The PDK used here is IHP SG13G2 with a modified .lib file: the timing, capacitance and power values were changed, while the .lef, .gds and wire RC files are unchanged. All results below are for the modified .lib, and differ from what the original PDK gives.

<file path="config.mk">
export PLATFORM = ihp-sg13g2
export DESIGN_NAME = axis_hp_writer
export DESIGN_NICKNAME = d
export VERILOG_FILES = /design/src/rtl/axis_hp_writer.sv
export SDC_FILE = /design/constraint.sdc
export NUM_CORES = 2
export LEC_CHECK = 0
export BUFFER_PORTS_ARGS = -buffer_cell sg13g2_buf_2
export CORE_MARGIN = 22
export CORE_UTILIZATION = 52
export CTS_BUF_LIST = sg13g2_buf_4 sg13g2_buf_8
export DETAILED_ROUTE_END_ITERATION = 7
export HOLD_SLACK_MARGIN = 0.08
export LIB_FILES = /design/modified/sg13g2_stdcell_typ_1p20V_25C.lib
export PLACE_DENSITY = 0.71
export SYNTH_ARGS = -nofsm -noshare
export SYNTH_HDL_FRONTEND = slang
export SYNTH_SLANG_ARGS = --single-unit
</file>
<file path="constraint.sdc">
create_clock -name aclk -period 2.45 [get_ports aclk]
set_input_delay 0 -clock aclk [delete_from_list [all_inputs] [get_ports aclk]]
set_output_delay 0 -clock aclk [all_outputs]
set_load 0.01 [all_outputs]
</file>
<file path="src/rtl/axis_hp_writer.sv">
// rtl/axis_hp_writer.sv - AXI4-Stream to AXI4 INCR-burst write master for the PS HP port
//
// Purpose:
//   Buffers stream words in a local FIFO and writes them to DDR as INCR bursts of
//   up to BURST_LEN beats, with only one burst in flight at a time.
//
// Ports:
//   aclk, aresetn        clock, asynchronous active-low reset
//   cfg_start            start pulse (sampled only while idle and not busy)
//   cfg_base_addr        DDR byte address of the first beat
//   cfg_beats            total beats to write (0 completes immediately)
//   sts_busy/done/error  status: busy level, done pulse, sticky bad-BRESP flag
//   s_axis_*             input stream (tdata/tvalid/tready)
//   m_axi_aw*/w*/b*      AXI4 write address, data and response channels
//
// Build option:
//   AXIS_HP_WRITER_4K_SPLIT_EN  clip bursts at 4 KB boundaries and accept any
//                               beat-aligned base address.

module axis_hp_writer #(
  parameter int ADDR_WIDTH = 32,
  parameter int DATA_WIDTH = 64,
  parameter int BURST_LEN  = 16,
  parameter int FIFO_DEPTH = 32,
  parameter int LEN_WIDTH  = 24
) (
  input  logic                    aclk,
  input  logic                    aresetn,
  input  logic                    cfg_start,
  input  logic [ADDR_WIDTH-1:0]   cfg_base_addr,
  input  logic [LEN_WIDTH-1:0]    cfg_beats,
  output logic                    sts_busy,
  output logic                    sts_done,
  output logic                    sts_error,
  input  logic [DATA_WIDTH-1:0]   s_axis_tdata,
  input  logic                    s_axis_tvalid,
  output logic                    s_axis_tready,
  output logic [ADDR_WIDTH-1:0]   m_axi_awaddr,
  output logic [3:0]              m_axi_awlen,
  output logic [2:0]              m_axi_awsize,
  output logic [1:0]              m_axi_awburst,
  output logic [3:0]              m_axi_awcache,
  output logic [2:0]              m_axi_awprot,
  output logic                    m_axi_awvalid,
  input  logic                    m_axi_awready,
  output logic [DATA_WIDTH-1:0]   m_axi_wdata,
  output logic [DATA_WIDTH/8-1:0] m_axi_wstrb,
  output logic                    m_axi_wlast,
  output logic                    m_axi_wvalid,
  input  logic                    m_axi_wready,
  input  logic [1:0]              m_axi_bresp,
  input  logic                    m_axi_bvalid,
  output logic                    m_axi_bready
);

  localparam int BYTES = DATA_WIDTH / 8;
  localparam int SIZE  = $clog2(BYTES);
  localparam int PTR_W = (FIFO_DEPTH > 1) ? $clog2(FIFO_DEPTH) : 1;
  localparam int CNT_W = PTR_W + 1;

`ifdef AXIS_HP_WRITER_4K_SPLIT_EN
  // Only beat alignment is required; bursts are clipped at 4 KB instead.
  localparam logic [ADDR_WIDTH-1:0] ALIGN_MASK = ADDR_WIDTH'(BYTES - 1);
`else
  // Full-burst alignment guarantees no burst can straddle a 4 KB boundary.
  localparam logic [ADDR_WIDTH-1:0] ALIGN_MASK = ADDR_WIDTH'(BURST_LEN * BYTES - 1);
`endif

  typedef enum logic [2:0] {
    S_IDLE,
    S_ADDR,
    S_DATA,
    S_RESP,
    S_DONE
  } state_t;

  state_t                r_state;
  logic                  r_busy;
  logic                  r_done;
  logic                  r_error;
  logic                  r_awvalid;
  logic [ADDR_WIDTH-1:0] r_addr;
  logic [LEN_WIDTH-1:0]  r_total;
  logic [LEN_WIDTH-1:0]  r_issued;
  logic [LEN_WIDTH-1:0]  r_accepted;
  logic [4:0]            r_burst_beats;
  logic [4:0]            r_beat_cnt;

  logic [DATA_WIDTH-1:0] r_mem [FIFO_DEPTH];
  logic [PTR_W-1:0]      r_wr_ptr;
  logic [PTR_W-1:0]      r_rd_ptr;
  logic [CNT_W-1:0]      r_count;

  logic                  w_full;
  logic                  w_tready;
  logic                  w_push;
  logic                  w_wvalid;
  logic                  w_wlast;
  logic                  w_pop;
  logic [LEN_WIDTH-1:0]  w_remaining;
  logic [4:0]            w_rem_clip;
  logic [4:0]            w_burst_beats;
  logic                  w_burst_ready;

  // ------------------------------------------------------------------
  // Stream side and FIFO status
  // ------------------------------------------------------------------
  assign w_full   = (r_count == CNT_W'(FIFO_DEPTH));
  // Words beyond the programmed count are held off rather than dropped.
  assign w_tready = r_busy & ~w_full & (r_accepted < r_total);
  assign w_push   = s_axis_tvalid & w_tready;

  assign w_wvalid = (r_state == S_DATA) & (r_count != '0);
  assign w_wlast  = (r_beat_cnt == (r_burst_beats - 5'd1));
  assign w_pop    = w_wvalid & m_axi_wready;

  // ------------------------------------------------------------------
  // Next burst size
  // ------------------------------------------------------------------
  assign w_remaining = r_total - r_issued;
  assign w_rem_clip  = (w_remaining >= LEN_WIDTH'(BURST_LEN)) ? 5'(BURST_LEN)
                                                              : w_remaining[4:0];

`ifdef AXIS_HP_WRITER_4K_SPLIT_EN
  logic [12:0] w_4k_room;
  // Beats left before the next 4 KB boundary; never zero for an aligned address.
  assign w_4k_room     = (13'd4096 - {1'b0, r_addr[11:0]}) >> SIZE;
  assign w_burst_beats = ({8'd0, w_rem_clip} > w_4k_room) ? w_4k_room[4:0] : w_rem_clip;
`else
  assign w_burst_beats = w_rem_clip;
`endif

  // A burst is only launched once every beat of it is already buffered, so the
  // W channel never stalls on an empty FIFO mid-burst.
  assign w_burst_ready = (w_remaining != '0) &&
                         (32'(r_count) >= 32'(w_burst_beats));

  // ------------------------------------------------------------------
  // FIFO storage (data array needs no reset)
  // ------------------------------------------------------------------
  always_ff @(posedge aclk) begin
    if (w_push) begin
      r_mem[r_wr_ptr] <= s_axis_tdata;
    end
  end

  always_ff @(posedge aclk or negedge aresetn) begin
    if (!aresetn) begin
      r_wr_ptr <= '0;
      r_rd_ptr <= '0;
      r_count  <= '0;
    end else begin
      if (w_push) begin
        r_wr_ptr <= r_wr_ptr + PTR_W'(1);
      end
      if (w_pop) begin
        r_rd_ptr <= r_rd_ptr + PTR_W'(1);
      end
      case ({w_push, w_pop})
        2'b10:   r_count <= r_count + CNT_W'(1);
        2'b01:   r_count <= r_count - CNT_W'(1);
        default: r_count <= r_count;
      endcase
    end
  end

  // ------------------------------------------------------------------
  // Control FSM
  // ------------------------------------------------------------------
  always_ff @(posedge aclk or negedge aresetn) begin
    if (!aresetn) begin
      r_state       <= S_IDLE;
      r_busy        <= 1'b0;
      r_done        <= 1'b0;
      r_error       <= 1'b0;
      r_awvalid     <= 1'b0;
      r_addr        <= '0;
      r_total       <= '0;
      r_issued      <= '0;
      r_accepted    <= '0;
      r_burst_beats <= '0;
      r_beat_cnt    <= '0;
    end else begin
      r_done <= 1'b0;
      if (w_push) begin
        r_accepted <= r_accepted + LEN_WIDTH'(1);
      end

      case (r_state)
        S_IDLE: begin
          if (!r_busy) begin
            if (cfg_start) begin
              r_addr     <= cfg_base_addr & ~ALIGN_MASK;
              r_total    <= cfg_beats;
              r_issued   <= '0;
              r_accepted <= '0;
              r_error    <= 1'b0;
              r_busy     <= 1'b1;
              if (cfg_beats == '0) begin
                r_state <= S_DONE;
              end
            end
          end else if (w_burst_ready) begin
            r_burst_beats <= w_burst_beats;
            r_issued      <= r_issued + LEN_WIDTH'(w_burst_beats);
            r_awvalid     <= 1'b1;
            r_state       <= S_ADDR;
          end
        end

        S_ADDR: begin
          if (m_axi_awready) begin
            r_awvalid  <= 1'b0;
            r_addr     <= r_addr + (ADDR_WIDTH'(r_burst_beats) << SIZE);
            r_beat_cnt <= '0;
            r_state    <= S_DATA;
          end
        end

        S_DATA: begin
          if (w_pop) begin
            if (w_wlast) begin
              r_beat_cnt <= '0;
              r_state    <= S_RESP;
            end else begin
              r_beat_cnt <= r_beat_cnt + 5'd1;
            end
          end
        end

        S_RESP: begin
          if (m_axi_bvalid) begin
            if (m_axi_bresp != 2'b00) begin
              r_error <= 1'b1;
            end
            r_state <= (r_issued == r_total) ? S_DONE : S_IDLE;
          end
        end

        S_DONE: begin
          r_done  <= 1'b1;
          r_busy  <= 1'b0;
          r_state <= S_IDLE;
        end

        default: r_state <= S_IDLE;
      endcase
    end
  end

  // ------------------------------------------------------------------
  // Outputs
  // ------------------------------------------------------------------
  assign sts_busy      = r_busy;
  assign sts_done      = r_done;
  assign sts_error     = r_error;
  assign s_axis_tready = w_tready;

  assign m_axi_awaddr  = r_addr;
  assign m_axi_awlen   = 4'(r_burst_beats - 5'd1);
  assign m_axi_awsize  = 3'(SIZE);
  assign m_axi_awburst = 2'b01;
  assign m_axi_awcache = 4'b0011;
  assign m_axi_awprot  = 3'b000;
  assign m_axi_awvalid = r_awvalid;

  assign m_axi_wdata   = r_mem[r_rd_ptr];
  assign m_axi_wstrb   = '1;
  assign m_axi_wvalid  = w_wvalid;
  assign m_axi_wlast   = w_wvalid & w_wlast;
  assign m_axi_bready  = (r_state == S_RESP);

endmodule

</file>
<file path="ihp-sg13g2_excerpts/config.mk">
# Some lines of ihp-sg13g2/config.mk
# The design's config.mk overrides what is set with ?=.
export DONT_USE_CELLS += \
sg13g2_lgcp_1 \
sg13g2_sighold \
sg13g2_slgcp_1 \
sg13g2_dfrbp_2
export MIN_ROUTING_LAYER    ?= Metal2
export MAX_ROUTING_LAYER    ?= Metal5
</file>
<file path="ihp-sg13g2_excerpts/tech.lef">
# Some lines of ihp-sg13g2/lef/sg13g2_tech.lef
LAYER Metal2
  TYPE ROUTING ;
  DIRECTION VERTICAL ;
  PITCH 0.48 ;
  WIDTH 0.20 ;
END Metal2
LAYER Metal3
  TYPE ROUTING ;
  DIRECTION HORIZONTAL ;
  PITCH 0.42 ;
  WIDTH 0.20 ;
END Metal3
LAYER Metal4
  TYPE ROUTING ;
  DIRECTION VERTICAL ;
  PITCH 0.48 ;
  WIDTH 0.20 ;
END Metal4
LAYER Metal5
  TYPE ROUTING ;
  DIRECTION HORIZONTAL ;
  PITCH 0.42 ;
  WIDTH 0.20 ;
END Metal5
# Some lines of ihp-sg13g2/lef/sg13g2_stdcell.lef
SITE CoreSite
  CLASS CORE ;
  SIZE 0.48 BY 3.78 ;
END CoreSite
</file>
<file path="ihp-sg13g2_excerpts/setRC.tcl">
# Some lines of ihp-sg13g2/setRC.tcl
# kohm/um and pF/um, for estimates until the routed wires are extracted.
set_layer_rc -layer Metal2 -resistance 2.53519E-03 -capacitance 1.69121E-04
set_layer_rc -layer Metal3 -resistance 1.54329E-03 -capacitance 1.82832E-04
set_layer_rc -layer Metal4 -resistance 6.31424E-04 -capacitance 1.66454E-04
set_layer_rc -layer Metal5 -resistance 6.84051E-04 -capacitance 8.57431E-05
set_wire_rc -signal -resistance 2.07259E-03 -capacitance 1.73072E-04
set_wire_rc -clock -resistance 2.48603E-03 -capacitance 1.44812E-04
</file>
<file path="ihp-sg13g2_excerpts/modified/cells.lib">
/* modified .lib: these are not the original PDK's values */
/* Excerpt of the modified library that the flow read. Cells: for some kinds of gate, the type with
   the most instances after synthesis. Some cells of the worst setup path after synthesis are
   included. Some of that path's arcs have their delay table, with only the index points near the
   path's slews and loads. Where several tables fit an arc's edges, the slowest sets its delay;
   tables that set no delay on this path are left out. The other tables are samples, cut to their
   first index points. Everything else is left out. */
/* /design/modified/sg13g2_stdcell_typ_1p20V_25C.lib (modified) */
library (sg13g2_stdcell_typ_1p20V_25C) {
  delay_model : table_lookup;
  capacitive_load_unit (1,pf);
  leakage_power_unit : "1pW";
  time_unit : "1ns";
  voltage_unit : "1V";
  input_threshold_pct_fall : 50;
  input_threshold_pct_rise : 50;
  nom_voltage : 1.2;
  output_threshold_pct_fall : 50;
  output_threshold_pct_rise : 50;
  slew_lower_threshold_pct_fall : 20;
  slew_lower_threshold_pct_rise : 20;
  slew_upper_threshold_pct_fall : 80;
  slew_upper_threshold_pct_rise : 80;
  power_lut_template (POWER_7x7ds1) {
    variable_1 : input_transition_time;
    variable_2 : total_output_net_capacitance;
  }
  lu_table_template (TIMING_DELAY_7x7ds1) {
    variable_1 : input_net_transition;
    variable_2 : total_output_net_capacitance;
  }
  power_lut_template (passive_POWER_7x1ds1) {
    variable_1 : input_transition_time;
  }
  cell (sg13g2_a21oi_1) {
    area : 9.072;
    cell_leakage_power : 107.608;
    pin (Y) {
      direction : "output";
      function : "!((A1*A2)+B1)";
    }
    pin (A1) {
      direction : "input";
      capacitance : 0.00256183;
      rise_capacitance : 0.00253803;
      fall_capacitance : 0.00258563;
    }
    pin (A2) {
      direction : "input";
      capacitance : 0.00259207;
      rise_capacitance : 0.00263145;
      fall_capacitance : 0.00255269;
    }
    pin (B1) {
      direction : "input";
      capacitance : 0.00244655;
      rise_capacitance : 0.00250648;
      fall_capacitance : 0.00238662;
    }
  }
  cell (sg13g2_a21oi_2) {
    area : 14.5152;
    pin (Y) {
      direction : "output";
      function : "!((A1*A2)+B1)";
      timing () {
        related_pin : "A2";
        timing_sense : negative_unate;
        timing_type : combinational;
        cell_rise (TIMING_DELAY_7x7ds1) {
          index_1 ("0.0186, 0.0966");
          index_2 ("0.001, 0.0468, 0.078");
          values ( \
            "0.0418162, 0.152293, 0.226363", \
            "0.0644099, 0.179462, 0.253637" \
          );
        }
      }
    }
    pin (A1) {
      direction : "input";
      capacitance : 0.00494108;
      rise_capacitance : 0.00489439;
      fall_capacitance : 0.00498777;
    }
    pin (A2) {
      direction : "input";
      capacitance : 0.00516824;
      rise_capacitance : 0.00524566;
      fall_capacitance : 0.00509082;
    }
    pin (B1) {
      direction : "input";
      capacitance : 0.00479409;
      rise_capacitance : 0.0049144;
      fall_capacitance : 0.00467378;
    }
  }
  cell (sg13g2_and2_1) {
    area : 9.072;
    cell_leakage_power : 118.345;
    pin (X) {
      direction : "output";
      function : "(A*B)";
      timing () {
        related_pin : "A";
        timing_sense : positive_unate;
        timing_type : combinational;
        cell_rise (TIMING_DELAY_7x7ds1) {
          index_1 ("0.0186, 0.0966");
          index_2 ("0.001, 0.0234, 0.039");
          values ( \
            "0.0404415, 0.0824, 0.109059", \
            "0.0600772, 0.102629, 0.129242" \
          );
        }
      }
    }
    pin (A) {
      direction : "input";
      capacitance : 0.0020849;
      rise_capacitance : 0.00208638;
      fall_capacitance : 0.00208341;
    }
    pin (B) {
      direction : "input";
      capacitance : 0.00207962;
      rise_capacitance : 0.00212339;
      fall_capacitance : 0.00203585;
    }
  }
  cell (sg13g2_buf_1) {
    area : 7.2576;
    cell_leakage_power : 95.9758;
    pin (X) {
      direction : "output";
      function : "A";
      internal_power () {
        related_pin : "A";
        rise_power (POWER_7x7ds1) {
          index_1 ("0.0186, 0.0966");
          index_2 ("0.001, 0.0234");
          values ( \
            "0.00565728, 0.00606318", \
            "0.00538862, 0.00572132" \
          );
        }
      }
    }
    pin (A) {
      direction : "input";
      capacitance : 0.00212759;
      rise_capacitance : 0.00215517;
      fall_capacitance : 0.00210001;
    }
  }
  cell (sg13g2_buf_8) {
    area : 23.5872;
    pin (X) {
      direction : "output";
      function : "A";
      timing () {
        related_pin : "A";
        timing_sense : positive_unate;
        timing_type : combinational;
        cell_rise (TIMING_DELAY_7x7ds1) {
          index_1 ("0.0966, 0.174");
          index_2 ("0.001, 0.1872");
          values ( \
            "0.100236, 0.179434", \
            "0.126555, 0.207854" \
          );
        }
      }
    }
    pin (A) {
      direction : "input";
      capacitance : 0.00805183;
      rise_capacitance : 0.00818632;
      fall_capacitance : 0.00791736;
    }
  }
  cell (sg13g2_dfrbpq_1) {
    area : 48.9888;
    cell_leakage_power : 418.623;
    pin (Q) {
      direction : "output";
      function : "IQ";
      timing () {
        related_pin : "CLK";
        timing_sense : non_unate;
        timing_type : rising_edge;
        cell_rise (TIMING_DELAY_7x7ds1) {
          index_1 ("0.0186, 0.0966");
          index_2 ("0.001, 0.0234");
          values ( \
            "0.110982, 0.157305", \
            "0.137657, 0.184388" \
          );
        }
      }
    }
    pin (CLK) {
      direction : "input";
      capacitance : 0.00252041;
      rise_capacitance : 0.00270211;
      fall_capacitance : 0.00230842;
      internal_power () {
        rise_power (passive_POWER_7x1ds1) {
          index_1 ("0.0186, 0.0966, 0.174");
          values ( \
            "0.00817463, 0.00788877, 0.00790831" \
          );
        }
      }
    }
    pin (D) {
      direction : "input";
      capacitance : 0.00129185;
      rise_capacitance : 0.00128267;
      fall_capacitance : 0.00130105;
    }
    pin (RESET_B) {
      direction : "input";
      capacitance : 0.00462886;
      rise_capacitance : 0.0046379;
      fall_capacitance : 0.00462133;
    }
    ff (IQ,IQN) {
      clear : "RESET_B'";
      clocked_on : "CLK";
      next_state : "D";
    }
  }
  cell (sg13g2_inv_1) {
    area : 5.4432;
    cell_leakage_power : 51.0326;
    pin (Y) {
      direction : "output";
      function : "!(A)";
      timing () {
        related_pin : "A";
        timing_sense : negative_unate;
        timing_type : combinational;
        cell_rise (TIMING_DELAY_7x7ds1) {
          index_1 ("0.0186, 0.0966, 0.174");
          index_2 ("0.001, 0.0234");
          values ( \
            "0.0180969, 0.0747093", \
            "0.0350534, 0.112094", \
            "0.0435242, 0.141706" \
          );
        }
      }
    }
    pin (A) {
      direction : "input";
      capacitance : 0.00275275;
      rise_capacitance : 0.00280243;
      fall_capacitance : 0.00270308;
    }
  }
  cell (sg13g2_mux2_1) {
    area : 18.144;
    cell_leakage_power : 231.559;
    pin (X) {
      direction : "output";
      function : "(!S*A0)+(S*A1)";
      timing () {
        related_pin : "A0";
        timing_sense : positive_unate;
        timing_type : combinational;
        cell_rise (TIMING_DELAY_7x7ds1) {
          index_1 ("0.0186, 0.0966, 0.174");
          index_2 ("0.001, 0.0234");
          values ( \
            "0.0583219, 0.110455", \
            "0.0845385, 0.136917", \
            "0.102379, 0.155416" \
          );
        }
      }
      internal_power () {
        related_pin : "S";
        rise_power (POWER_7x7ds1) {
          index_1 ("0.0186, 0.0966");
          index_2 ("0.001, 0.0234, 0.039");
          values ( \
            "0.00962138, 0.0100248, 0.010054", \
            "0.00952456, 0.00990753, 0.00996944" \
          );
        }
      }
    }
    pin (A0) {
      direction : "input";
      capacitance : 0.00244688;
      rise_capacitance : 0.00248425;
      fall_capacitance : 0.00240951;
    }
    pin (A1) {
      direction : "input";
      capacitance : 0.00253846;
      rise_capacitance : 0.00257567;
      fall_capacitance : 0.00250124;
    }
    pin (S) {
      direction : "input";
      capacitance : 0.00444427;
      rise_capacitance : 0.004485;
      fall_capacitance : 0.00440355;
    }
  }
  cell (sg13g2_nand2_1) {
    area : 7.2576;
    cell_leakage_power : 80.4331;
    pin (Y) {
      direction : "output";
      function : "!(A*B)";
    }
    pin (A) {
      direction : "input";
      capacitance : 0.00193357;
      rise_capacitance : 0.00196152;
      fall_capacitance : 0.00190563;
    }
    pin (B) {
      direction : "input";
      capacitance : 0.00199534;
      rise_capacitance : 0.00207434;
      fall_capacitance : 0.00191633;
    }
  }
  cell (sg13g2_nand4_1) {
    area : 10.8864;
    pin (Y) {
      direction : "output";
      function : "!(A*B*C*D)";
      timing () {
        related_pin : "C";
        timing_sense : negative_unate;
        timing_type : combinational;
        cell_rise (TIMING_DELAY_7x7ds1) {
          index_1 ("0.0186, 0.0966, 0.174");
          index_2 ("0.001, 0.0234, 0.039");
          values ( \
            "0.0274016, 0.0802563, 0.11599", \
            "0.0530458, 0.116105, 0.152563", \
            "0.0679044, 0.145443, 0.18535" \
          );
        }
      }
    }
    pin (A) {
      direction : "input";
      capacitance : 0.00192359;
      rise_capacitance : 0.00194465;
      fall_capacitance : 0.00190252;
    }
    pin (B) {
      direction : "input";
      capacitance : 0.00201693;
      rise_capacitance : 0.00208168;
      fall_capacitance : 0.00195217;
    }
    pin (C) {
      direction : "input";
      capacitance : 0.00202948;
      rise_capacitance : 0.00210274;
      fall_capacitance : 0.00195621;
    }
    pin (D) {
      direction : "input";
      capacitance : 0.00200956;
      rise_capacitance : 0.00209125;
      fall_capacitance : 0.00192787;
    }
  }
  cell (sg13g2_nor2_1) {
    area : 7.2576;
    cell_leakage_power : 80.4358;
    pin (Y) {
      direction : "output";
      function : "!(A+B)";
    }
    pin (A) {
      direction : "input";
      capacitance : 0.00264539;
      rise_capacitance : 0.0026206;
      fall_capacitance : 0.00267019;
    }
    pin (B) {
      direction : "input";
      capacitance : 0.00253958;
      rise_capacitance : 0.00260371;
      fall_capacitance : 0.00247545;
    }
  }
  cell (sg13g2_nor3_2) {
    area : 16.3296;
    pin (Y) {
      direction : "output";
      function : "!(A+B+C)";
      timing () {
        related_pin : "A";
        timing_sense : negative_unate;
        timing_type : combinational;
        cell_rise (TIMING_DELAY_7x7ds1) {
          index_1 ("0.0186, 0.0966");
          index_2 ("0.001, 0.0468");
          values ( \
            "0.0460815, 0.181179", \
            "0.0626277, 0.199235" \
          );
        }
      }
    }
    pin (A) {
      direction : "input";
      capacitance : 0.00501093;
      rise_capacitance : 0.0049537;
      fall_capacitance : 0.00506816;
    }
    pin (B) {
      direction : "input";
      capacitance : 0.00500407;
      rise_capacitance : 0.00500263;
      fall_capacitance : 0.00500549;
    }
    pin (C) {
      direction : "input";
      capacitance : 0.00484751;
      rise_capacitance : 0.00499654;
      fall_capacitance : 0.00469847;
    }
  }
  cell (sg13g2_o21ai_1) {
    area : 9.072;
    cell_leakage_power : 155.767;
    pin (Y) {
      direction : "output";
      function : "!((A1+A2)*B1)";
      timing () {
        related_pin : "A1";
        timing_sense : negative_unate;
        timing_type : combinational;
        cell_rise (TIMING_DELAY_7x7ds1) {
          index_1 ("0.0186, 0.0966");
          index_2 ("0.001, 0.0234, 0.039");
          values ( \
            "0.0521364, 0.174429, 0.258168", \
            "0.0743717, 0.199705, 0.283664" \
          );
        }
      }
    }
    pin (A1) {
      direction : "input";
      capacitance : 0.00229265;
      rise_capacitance : 0.00235564;
      fall_capacitance : 0.00222967;
    }
    pin (A2) {
      direction : "input";
      capacitance : 0.00227161;
      rise_capacitance : 0.00239873;
      fall_capacitance : 0.00214449;
    }
    pin (B1) {
      direction : "input";
      capacitance : 0.00218255;
      rise_capacitance : 0.00224374;
      fall_capacitance : 0.00212136;
    }
  }
  cell (sg13g2_or2_1) {
    area : 9.072;
    cell_leakage_power : 129.831;
    pin (X) {
      direction : "output";
      function : "(A+B)";
    }
    pin (A) {
      direction : "input";
      capacitance : 0.0017775;
      rise_capacitance : 0.0017707;
      fall_capacitance : 0.0017843;
    }
    pin (B) {
      direction : "input";
      capacitance : 0.00165393;
      rise_capacitance : 0.00169125;
      fall_capacitance : 0.00161659;
    }
  }
  cell (sg13g2_or4_1) {
    area : 14.5152;
    pin (X) {
      direction : "output";
      function : "(A+B+C+D)";
      timing () {
        related_pin : "B";
        timing_sense : positive_unate;
        timing_type : combinational;
        cell_fall (TIMING_DELAY_7x7ds1) {
          index_1 ("0.0186, 0.0966");
          index_2 ("0.001, 0.0234");
          values ( \
            "0.126927, 0.187781", \
            "0.145496, 0.206459" \
          );
        }
      }
    }
    pin (A) {
      direction : "input";
      capacitance : 0.00186325;
      rise_capacitance : 0.00187273;
      fall_capacitance : 0.00185377;
    }
    pin (B) {
      direction : "input";
      capacitance : 0.00179795;
      rise_capacitance : 0.00182322;
      fall_capacitance : 0.00177268;
    }
    pin (C) {
      direction : "input";
      capacitance : 0.00177436;
      rise_capacitance : 0.00181107;
      fall_capacitance : 0.00173766;
    }
    pin (D) {
      direction : "input";
      capacitance : 0.00171525;
      rise_capacitance : 0.00179033;
      fall_capacitance : 0.00164017;
    }
  }
  cell (sg13g2_tiehi) {
    area : 7.2576;
    cell_leakage_power : 60.3887;
    pin (L_HI) {
      direction : "output";
      function : "1";
    }
  }
  cell (sg13g2_xnor2_1) {
    area : 14.5152;
    cell_leakage_power : 216.191;
    pin (Y) {
      direction : "output";
      function : "!(A^B)";
      timing () {
        related_pin : "A";
        timing_sense : positive_unate;
        timing_type : combinational;
        when : "B";
        cell_rise (TIMING_DELAY_7x7ds1) {
          index_1 ("0.0186, 0.0966, 0.174");
          index_2 ("0.001, 0.0234");
          values ( \
            "0.079488, 0.153584", \
            "0.113262, 0.188432", \
            "0.136364, 0.212745" \
          );
        }
      }
    }
    pin (A) {
      direction : "input";
      capacitance : 0.00494718;
      rise_capacitance : 0.00497638;
      fall_capacitance : 0.00491797;
    }
    pin (B) {
      direction : "input";
      capacitance : 0.00447771;
      rise_capacitance : 0.00449646;
      fall_capacitance : 0.00445897;
    }
  }
}
</file>
Results with the modified .lib:
* Yosys cells after proc, flatten, opt, wreduce, memory -nomap -nowiden
Memories as Yosys holds them, arrays and structs flattened.
Index checks and enable logic that the tools add are counted.
** Storage, ports and cells
- Memories kept :: 1
- Input port bits :: 129
- Output and inout bits :: 128
- Register bits :: 137
- Memory bits (read-only) :: 0
- Logic and storage cells :: 120
- Memory bits (writable) :: 2048
- Bits in latches :: 0
** Cells by class
- Equal/unequal tests :: 22
- Mux-type cells :: 42
- Add/subtract/negate cells :: 10
- Div/mod/pow operators :: 0
- Bitwise operators :: 8
- $mul :: 0
- Reductions and logical operators :: 20
- $lt $le $gt $ge :: 3
- Shift operators :: 0
** Memories
- r_mem :: depth 32, bits a word 64, rd ports 1, clocked after memory_dff 0, write ports 1, line 89 : logic [DATA_WIDTH-1:0] r_mem [FIFO_DEPTH];
** Operator list (count)
- 24-bit two-way mux :: 7
- 32-bit two-way mux :: 3
- 32-bit case mux with 2 select lines :: 1
- 32-bit by 8-bit adder with 32-bit output :: 1
- 3-bit two-way mux :: 9
- 24-bit by 1-bit adder with 24-bit output (second input constant) :: 1
- 24-bit by 5-bit adder with 24-bit output :: 1
- 24-bit equality test :: 1
- 24-bit by 5-bit greater-or-equal comparator with 1-bit output (second input constant) :: 1
- 24-bit logical NOT :: 1
- 24-bit < comparator :: 1
- 24-bit nonzero test :: 1
- 24-bit subtractor :: 1
- 5-bit two-way mux :: 4
- 2-bit != test (second input constant) :: 8
- 5-bit by 1-bit adder with 5-bit output (second input constant) :: 3
- 2-bit nonzero test :: 7
- 1-bit two-way mux :: 12
- 3-bit case mux with 4 select lines :: 1
- 6-bit case mux with 2 select lines :: 1
- 3-bit AND reduction :: 4
- 5-bit case mux with 2 select lines :: 1
- 3-bit != test (second input constant) :: 3
- 4-bit AND reduction :: 2
- other kinds (20) :: 30

* Depth between registers and ports, before layout
- Word-level depth :: 9
- Depth in mapped cells :: 22
- Depth with buffers taken out :: 12

* Worst setup path before layout
Ideal clock, no wire load.
- Kind :: flip-flop to flip-flop
- Start :: reg r_issued[11]
- End :: reg r_issued[16]
- Library setup time :: 0.087 ns
- Path slack :: 0.362 ns
- Period minus slack after synthesis :: 2.088 ns
- Required time :: 2.363 ns
- Path buffers :: 10
- Cell stages (with the launch flop) :: 23
- Data arrival time :: 2.001 ns
- Cells stage by stage :: dfrbpq_1 buf_16 xnor2_1 buf_4 nand3_1 buf_4 nor3_2 nand3_1 buf_4 nand4_1 a221oi_1 buf_4 or4_1 a221oi_1 buf_2 nand4_1 buf_4 a221oi_1 buf_8 buf_16 buf_16 nand3_1 a21oi_2
** Between the ends
- Word-level cells in the longest chain between the ends :: 7
- Elaborated cells between the ends (all ways) :: 11
- Classes of those cells :: add/sub: 2; order compare: 2; eq/ne: 1; mux: 3; reduce/logical: 3
** RTL lines
- start, declared :: line 84 : logic [LEN_WIDTH-1:0] r_issued;
- start signal, assigned :: line 205 : r_issued <= r_issued + LEN_WIDTH'(w_burst_beats);
- parallel branches: the longest is 7 deep, another holds 24-bit subtractor
Several ways; the timed one is not identified. The select of a mux whose other input is x is not followed.
A chain may end at the register's enable or synchronous reset.

* Worst setup path in the final report
- Start :: reg r_accepted[19]
- End :: mem r_mem[19][39]
** Between the ends
- Word-level cells in the longest chain between the ends :: 5
** RTL lines
- start, declared :: line 85 : logic [LEN_WIDTH-1:0] r_accepted;
- start signal, assigned :: line 186 : r_accepted <= r_accepted + LEN_WIDTH'(1);
- 24-bit < comparator :: line 110 : assign w_tready = r_busy & ~w_full & (r_accepted < r_total);
- 1-bit AND :: line 110
- 1-bit AND :: line 111 : assign w_push = s_axis_tvalid & w_tready;
- 1-bit two-way mux :: line 142 : if (w_push) begin
- 1-bit two-way mux (not written as such) :: line 143 : r_mem[r_wr_ptr] <= s_axis_tdata;
- end, declared :: line 89
No other way between the ends.

* The excerpt's cells in the synthesized netlist
** Cells by type
- dfrbpq_1 :: count 2182, area 106893.6 µm²
- mux2_1 :: count 2138, area 38791.9 µm²
- buf_1 :: count 652, area 4732.0 µm²
- nor2_1 :: count 126, area 914.5 µm²
- o21ai_1 :: count 122, area 1106.8 µm²
- nand2_1 :: count 109, area 791.1 µm²
- inv_1 :: count 76, area 413.7 µm²
- a21oi_1 :: count 74, area 671.3 µm²
- xnor2_1 :: count 55, area 798.3 µm²
- and2_1 :: count 39, area 353.8 µm²
- nand4_1 :: count 30, area 326.6 µm²
- or2_1 :: count 13, area 117.9 µm²
- buf_8 :: count 8, area 188.7 µm²
- a21oi_2 :: count 6, area 87.1 µm²
- or4_1 :: count 4, area 58.1 µm²
- nor3_2 :: count 2, area 32.7 µm²
- tiehi :: count 1, area 7.3 µm²
- other types (21) :: count 1288, area 31234.1 µm²
- all cells :: count 6925, area 187519.2 µm²

* Worst setup path after synthesis, arc by arc
Ideal clock, no wire load.
** Launch
- Kind :: flip-flop to flip-flop
- Launch clock arrival :: 0.0000 ns
** Arcs
- dfrbpq_1 :: arc CLK->Q, edge in and out rise->rise, input transition 0.0000 ns, load 0.0163 pF, cell delay 0.1362 ns
- buf_16 :: arc A->X, edge in and out rise->rise, input transition 0.0539 ns, load 0.0237 pF, cell delay 0.0830 ns
- xnor2_1 :: arc A->Y, edge in and out rise->rise, input transition 0.0231 ns, load 0.0036 pF, cell delay 0.0901 ns
- buf_4 :: arc A->X, edge in and out rise->rise, input transition 0.0668 ns, load 0.0108 pF, cell delay 0.1120 ns
- nand3_1 :: arc C->Y, edge in and out rise->fall, input transition 0.0325 ns, load 0.0033 pF, cell delay 0.0623 ns
- buf_4 :: arc A->X, edge in and out fall->fall, input transition 0.0446 ns, load 0.0180 pF, cell delay 0.0929 ns
- nor3_2 :: arc A->Y, edge in and out fall->rise, input transition 0.0317 ns, load 0.0021 pF, cell delay 0.0520 ns
- nand3_1 :: arc C->Y, edge in and out rise->fall, input transition 0.0342 ns, load 0.0033 pF, cell delay 0.0627 ns
- buf_4 :: arc A->X, edge in and out fall->fall, input transition 0.0491 ns, load 0.0078 pF, cell delay 0.0875 ns
- nand4_1 :: arc C->Y, edge in and out fall->rise, input transition 0.0240 ns, load 0.0050 pF, cell delay 0.0386 ns
- a221oi_1 :: arc B1->Y, edge in and out rise->fall, input transition 0.0379 ns, load 0.0033 pF, cell delay 0.0522 ns
- buf_4 :: arc A->X, edge in and out fall->fall, input transition 0.0569 ns, load 0.0108 pF, cell delay 0.0938 ns
- or4_1 :: arc B->X, edge in and out fall->fall, input transition 0.0266 ns, load 0.0025 pF, cell delay 0.1330 ns
- a221oi_1 :: arc A1->Y, edge in and out fall->rise, input transition 0.0284 ns, load 0.0025 pF, cell delay 0.1016 ns
- buf_2 :: arc A->X, edge in and out rise->rise, input transition 0.0830 ns, load 0.0084 pF, cell delay 0.1053 ns
- nand4_1 :: arc B->Y, edge in and out rise->fall, input transition 0.0341 ns, load 0.0033 pF, cell delay 0.0779 ns
- buf_4 :: arc A->X, edge in and out fall->fall, input transition 0.0641 ns, load 0.0094 pF, cell delay 0.0964 ns
- a221oi_1 :: arc B1->Y, edge in and out fall->rise, input transition 0.0258 ns, load 0.0082 pF, cell delay 0.1332 ns
- buf_8 :: arc A->X, edge in and out rise->rise, input transition 0.1402 ns, load 0.0245 pF, cell delay 0.1252 ns
- buf_16 :: arc A->X, edge in and out rise->rise, input transition 0.0335 ns, load 0.0378 pF, cell delay 0.0754 ns
- buf_16 :: arc A->X, edge in and out rise->rise, input transition 0.0257 ns, load 0.0216 pF, cell delay 0.0679 ns
- nand3_1 :: arc C->Y, edge in and out rise->fall, input transition 0.0211 ns, load 0.0051 pF, cell delay 0.0678 ns
- a21oi_2 :: arc A2->Y, edge in and out fall->rise, input transition 0.0586 ns, load 0.0013 pF, cell delay 0.0541 ns
** At the end point
- Data arrival time :: 2.0012 ns
- Required time :: 2.3628 ns
- Path slack :: 0.3615 ns

Results with the modified .lib:
==> flow_metrics.tcl <==
set metrics [dict create \
    fill_cells 16200 \
    antenna_found_initial 4 \
    grt_pass1_vias 67600 \
    grt_pass1_wl_um 553000 \
    end_kind "flop" \
    cap_violations 0 \
    hold_path_class "input port to flop" \
    ys_types 38 \
    area.growth.synth_to_final_pct 18.2 \
    powerDensity_nw_per_um2 553 \
    via_per_inst 6.18 \
    multi_input_area_sq_um 72600 \
    cp.required_ns 2.93 \
    power.total_mw 123 \
    drtIter0Drc 2925 \
    finalSetupViolCount 0 \
    worst_pin_slew_ns 0.584 \
    cts_buffers 356 \
    final_core_util 0.619 \
    min_period_ns 2.38 \
    hpwl_um 277000 \
    gp_congestion 0.489 \
    relSlewSlack 0.767 \
    grt_start_max_net_pins 17 \
    coreArea_sq_um 358000 \
    r2r-start "r_accepted[19]" \
    die_x_um 645 \
    synthDominantCellAreaShare 0.570 \
    ys_seq_area_frac 0.570 \
    startpoint_type "flop" \
    drive_above_1_share 0.104 \
    startpoint "r_accepted[19]" \
    path_clk_slew_ns 0.03 \
    taps 0 \
    drv_fanout 1 \
    nets 10100 \
    drt-pass1-iter-count 5 \
    failed_checks "fanout limit" \
    synth_ff_type "dfrbpq_1" \
    yosysTopAreaCell "dfrbpq_1" \
    clk_latency_ns 0.57 \
    slew_viol_final 0 \
    io_pins 257 \
    drt_wl_total_um 378000 \
    wire_per_inst_um 37.6 \
    power_leakage_nw 10200 \
    max_freq_mhz 420 \
    cts_tree "built" \
    finalClockSkew_ns 0.0241 \
    clkSinkCount 2182 \
    rsz0062_at_grt "yes" \
    num_rows 158 \
    synth_area_sq_um 188000 \
    htreeDepth 6 \
    port_buffers 226 \
    whs_path_depth 4 \
    peakVddDrop_mv 11.8 \
    syn_avg_cell_area_sq_um 27.1 \
    ys_seq_elements 2182 \
    register_area_sq_um 107000 \
    post-route-period-util 0.971 \
    yosys-top-cells-area "dfrbpq_1 (57%), mux2_1 (21%), mux4_1 (13%)" \
    via_count 62100 \
    synth_cells 6925 \
    crit_fanout 7 \
    ys.warnings.count 1 \
    cts.path.max_buffers 4 \
    grt-ovfl-total 0 \
    finalHoldViolations 0 \
    die_h_um 645 \
    status "finished with violations" \
    design.die.area_sq_um 415000 \
    drc_errors 0 \
    path_class "flop to flop" \
    crit_arrival_ns 2.86 \
    r2r_cells 15 \
    grt_use_total 0.114 \
    root_buffer "buf_8" \
    postRouteAntennaNets 0 \
    start_util 0.523 \
    hold_start "s_axis_tdata[60]" \
]
==> state kept, by name, indices dropped and copies added (netlist names) <==
| register | cells |
|---|---|
| m_axi_awaddr | 29 |
| m_axi_awvalid | 1 |
| r_accepted | 24 |
| r_beat_cnt | 5 |
| r_burst_beats | 5 |
| r_count | 6 |
| r_issued | 24 |
| r_mem | 2048 |
| r_rd_ptr | 5 |
| r_state | 3 |
| r_total | 24 |
| r_wr_ptr | 5 |
| sts_busy | 1 |
| sts_done | 1 |
| sts_error | 1 |
==> cell families (layout without fill, tap and decap cells) <==
group / Yosys count / in the layout / synth area share
other cells: 2 / 2072 / 0.0000774
buf+inv: 1006 / 2061 / 0.0429
compound gates: 289 / 289 / 0.0159
simple gates: 586 / 586 / 0.0278
mux: 2778 / 2778 / 0.337
xor+xnor: 82 / 82 / 0.00635
flops: 2182 / 2182 / 0.570
==> repair_timing <==
item / 4_1_cts / 5_1_grt
endpoints found under the hold margin: 2139 / 5
resized for setup: 1 / 38
pin swaps: 1 / 10
hold buffers: 288 / 3
setup buffers: 3 / 14
endpoints found under the setup margin: 136 / 847
==> cells in the mapped netlist (10+ instances only) <==
master / count
buf_4: 29
buf_1: 652
nor3_1: 43
and2_1: 39
a21o_1: 35
nor2b_1: 41
nor4_1: 24
nand3_1: 49
buf_2: 235
or2_1: 13
nand2_1: 109
nand3b_1: 10
dfrbpq_1: 2182
nand2b_1: 63
mux4_1: 640
a21oi_1: 74
a22oi_1: 22
mux2_1: 2138
xor2_1: 27
nor2_1: 126
nand4_1: 30
a221oi_1: 30
or3_1: 12
xnor2_1: 55
o21ai_1: 122
inv_1: 76
==> path summary, 6_finish.rpt <==
check                              endpoint  slack (ns)
min reg2reg                   r_mem[20][41]        0.22
max                           r_mem[19][39]        0.07
min                           r_mem[28][60]        0.20
min in group asynchronous        r_total[6]        0.21
max reg2reg                   r_mem[19][39]        0.07
max in group asynchronous  r_burst_beats[2]        1.53
==> metrics by stage <==
step | TNS (ns) | cells | hold WS [ns] | area [sq um] | setup WS [ns]
3_3_place_gp | -5.22 | 9330 | 0.141 | 207000 | -0.104
5_1_grt | -5.29 | 10000 | 0.0803 | 222000 | -0.104
6_report | 0 | 10100 | 0.197 | 222000 | 0.0703
3_5_place_dp | -4.36 | 9331 | 0.141 | 207000 | -0.0863
2_1_floorplan | 0 | 8994 | 0.0671 | 203000 | 0.362
4_1_cts | -5.19 | 10000 | 0.0801 | 221000 | -0.0971
==> report_power, final <==
part	total [mW]	switching, mW	internal (mW)
sequential	58.0	5.66	52.4
combinational	43.6	15.9	27.7
clock	21.0	9.00	12.0
total	123	30.5	92.1
==> placed cells by master, fill, tap and decap left out, types with 13 or more instances in the layout <==
cell | synthesis | final
a21o_1 | 35 | 35
a21oi_1 | 74 | 74
a221oi_1 | 30 | 30
a22oi_1 | 22 | 22
and2_1 | 39 | 39
buf_1 | 652 | 669
buf_2 | 235 | 411
buf_4 | 29 | 104
buf_8 | 8 | 497
dfrbpq_1 | 2182 | 2181
dlygate4sd3_1 | 0 | 291
inv_1 | 76 | 80
mux2_1 | 2138 | 2138
mux4_1 | 640 | 640
nand2_1 | 109 | 109
nand2b_1 | 63 | 63
nand3_1 | 49 | 49
nand4_1 | 30 | 30
nor2_1 | 126 | 117
nor2b_1 | 41 | 41
nor3_1 | 43 | 40
nor4_1 | 24 | 23
o21ai_1 | 122 | 122
or2_1 | 13 | 13
tiehi | 1 | 2061
xnor2_1 | 55 | 55
xor2_1 | 27 | 27
==> area by class of cell <==
type | instances | share of cell area
clock inverter | 8 | 0.000246
tie | 2071 | 0.0678
multi-input combinational | 3735 | 0.328
timing repair buffer | 1572 | 0.0775
sequential | 2182 | 0.482
inverter | 79 | 0.00196
antenna | 1 | 0.0000246
clock buffer | 402 | 0.0428
==> metal layers <==
metal | global-route usage | vias to the layer above | wire, um
Metal4 | 0.00195 | 10 | 6450
Metal3 | 0.190 | 915 | 171000
Metal5 | 0.000121 | - | 184
Metal2 | 0.273 | 29400 | 201000
Metal1 | - | 31800 | -
==> worst max-delay path, cell delays in order (launching register included) <==
cell,delay (ns)
dfrbpq_1,0.15
xor2_1,0.12
nor3_1,0.04
a22oi_1,0.08
a21oi_1,0.06
o21ai_1,0.08
a21oi_1,0.12
nor2_1,0.09
a221oi_1,0.10
buf_8,0.11
buf_1,0.12
nand2b_1,0.22
nor2_1,0.37
buf_4,0.31
buf_4,0.19
mux2_1,0.13
No activity file was read; power rests on OpenSTA's default activity.
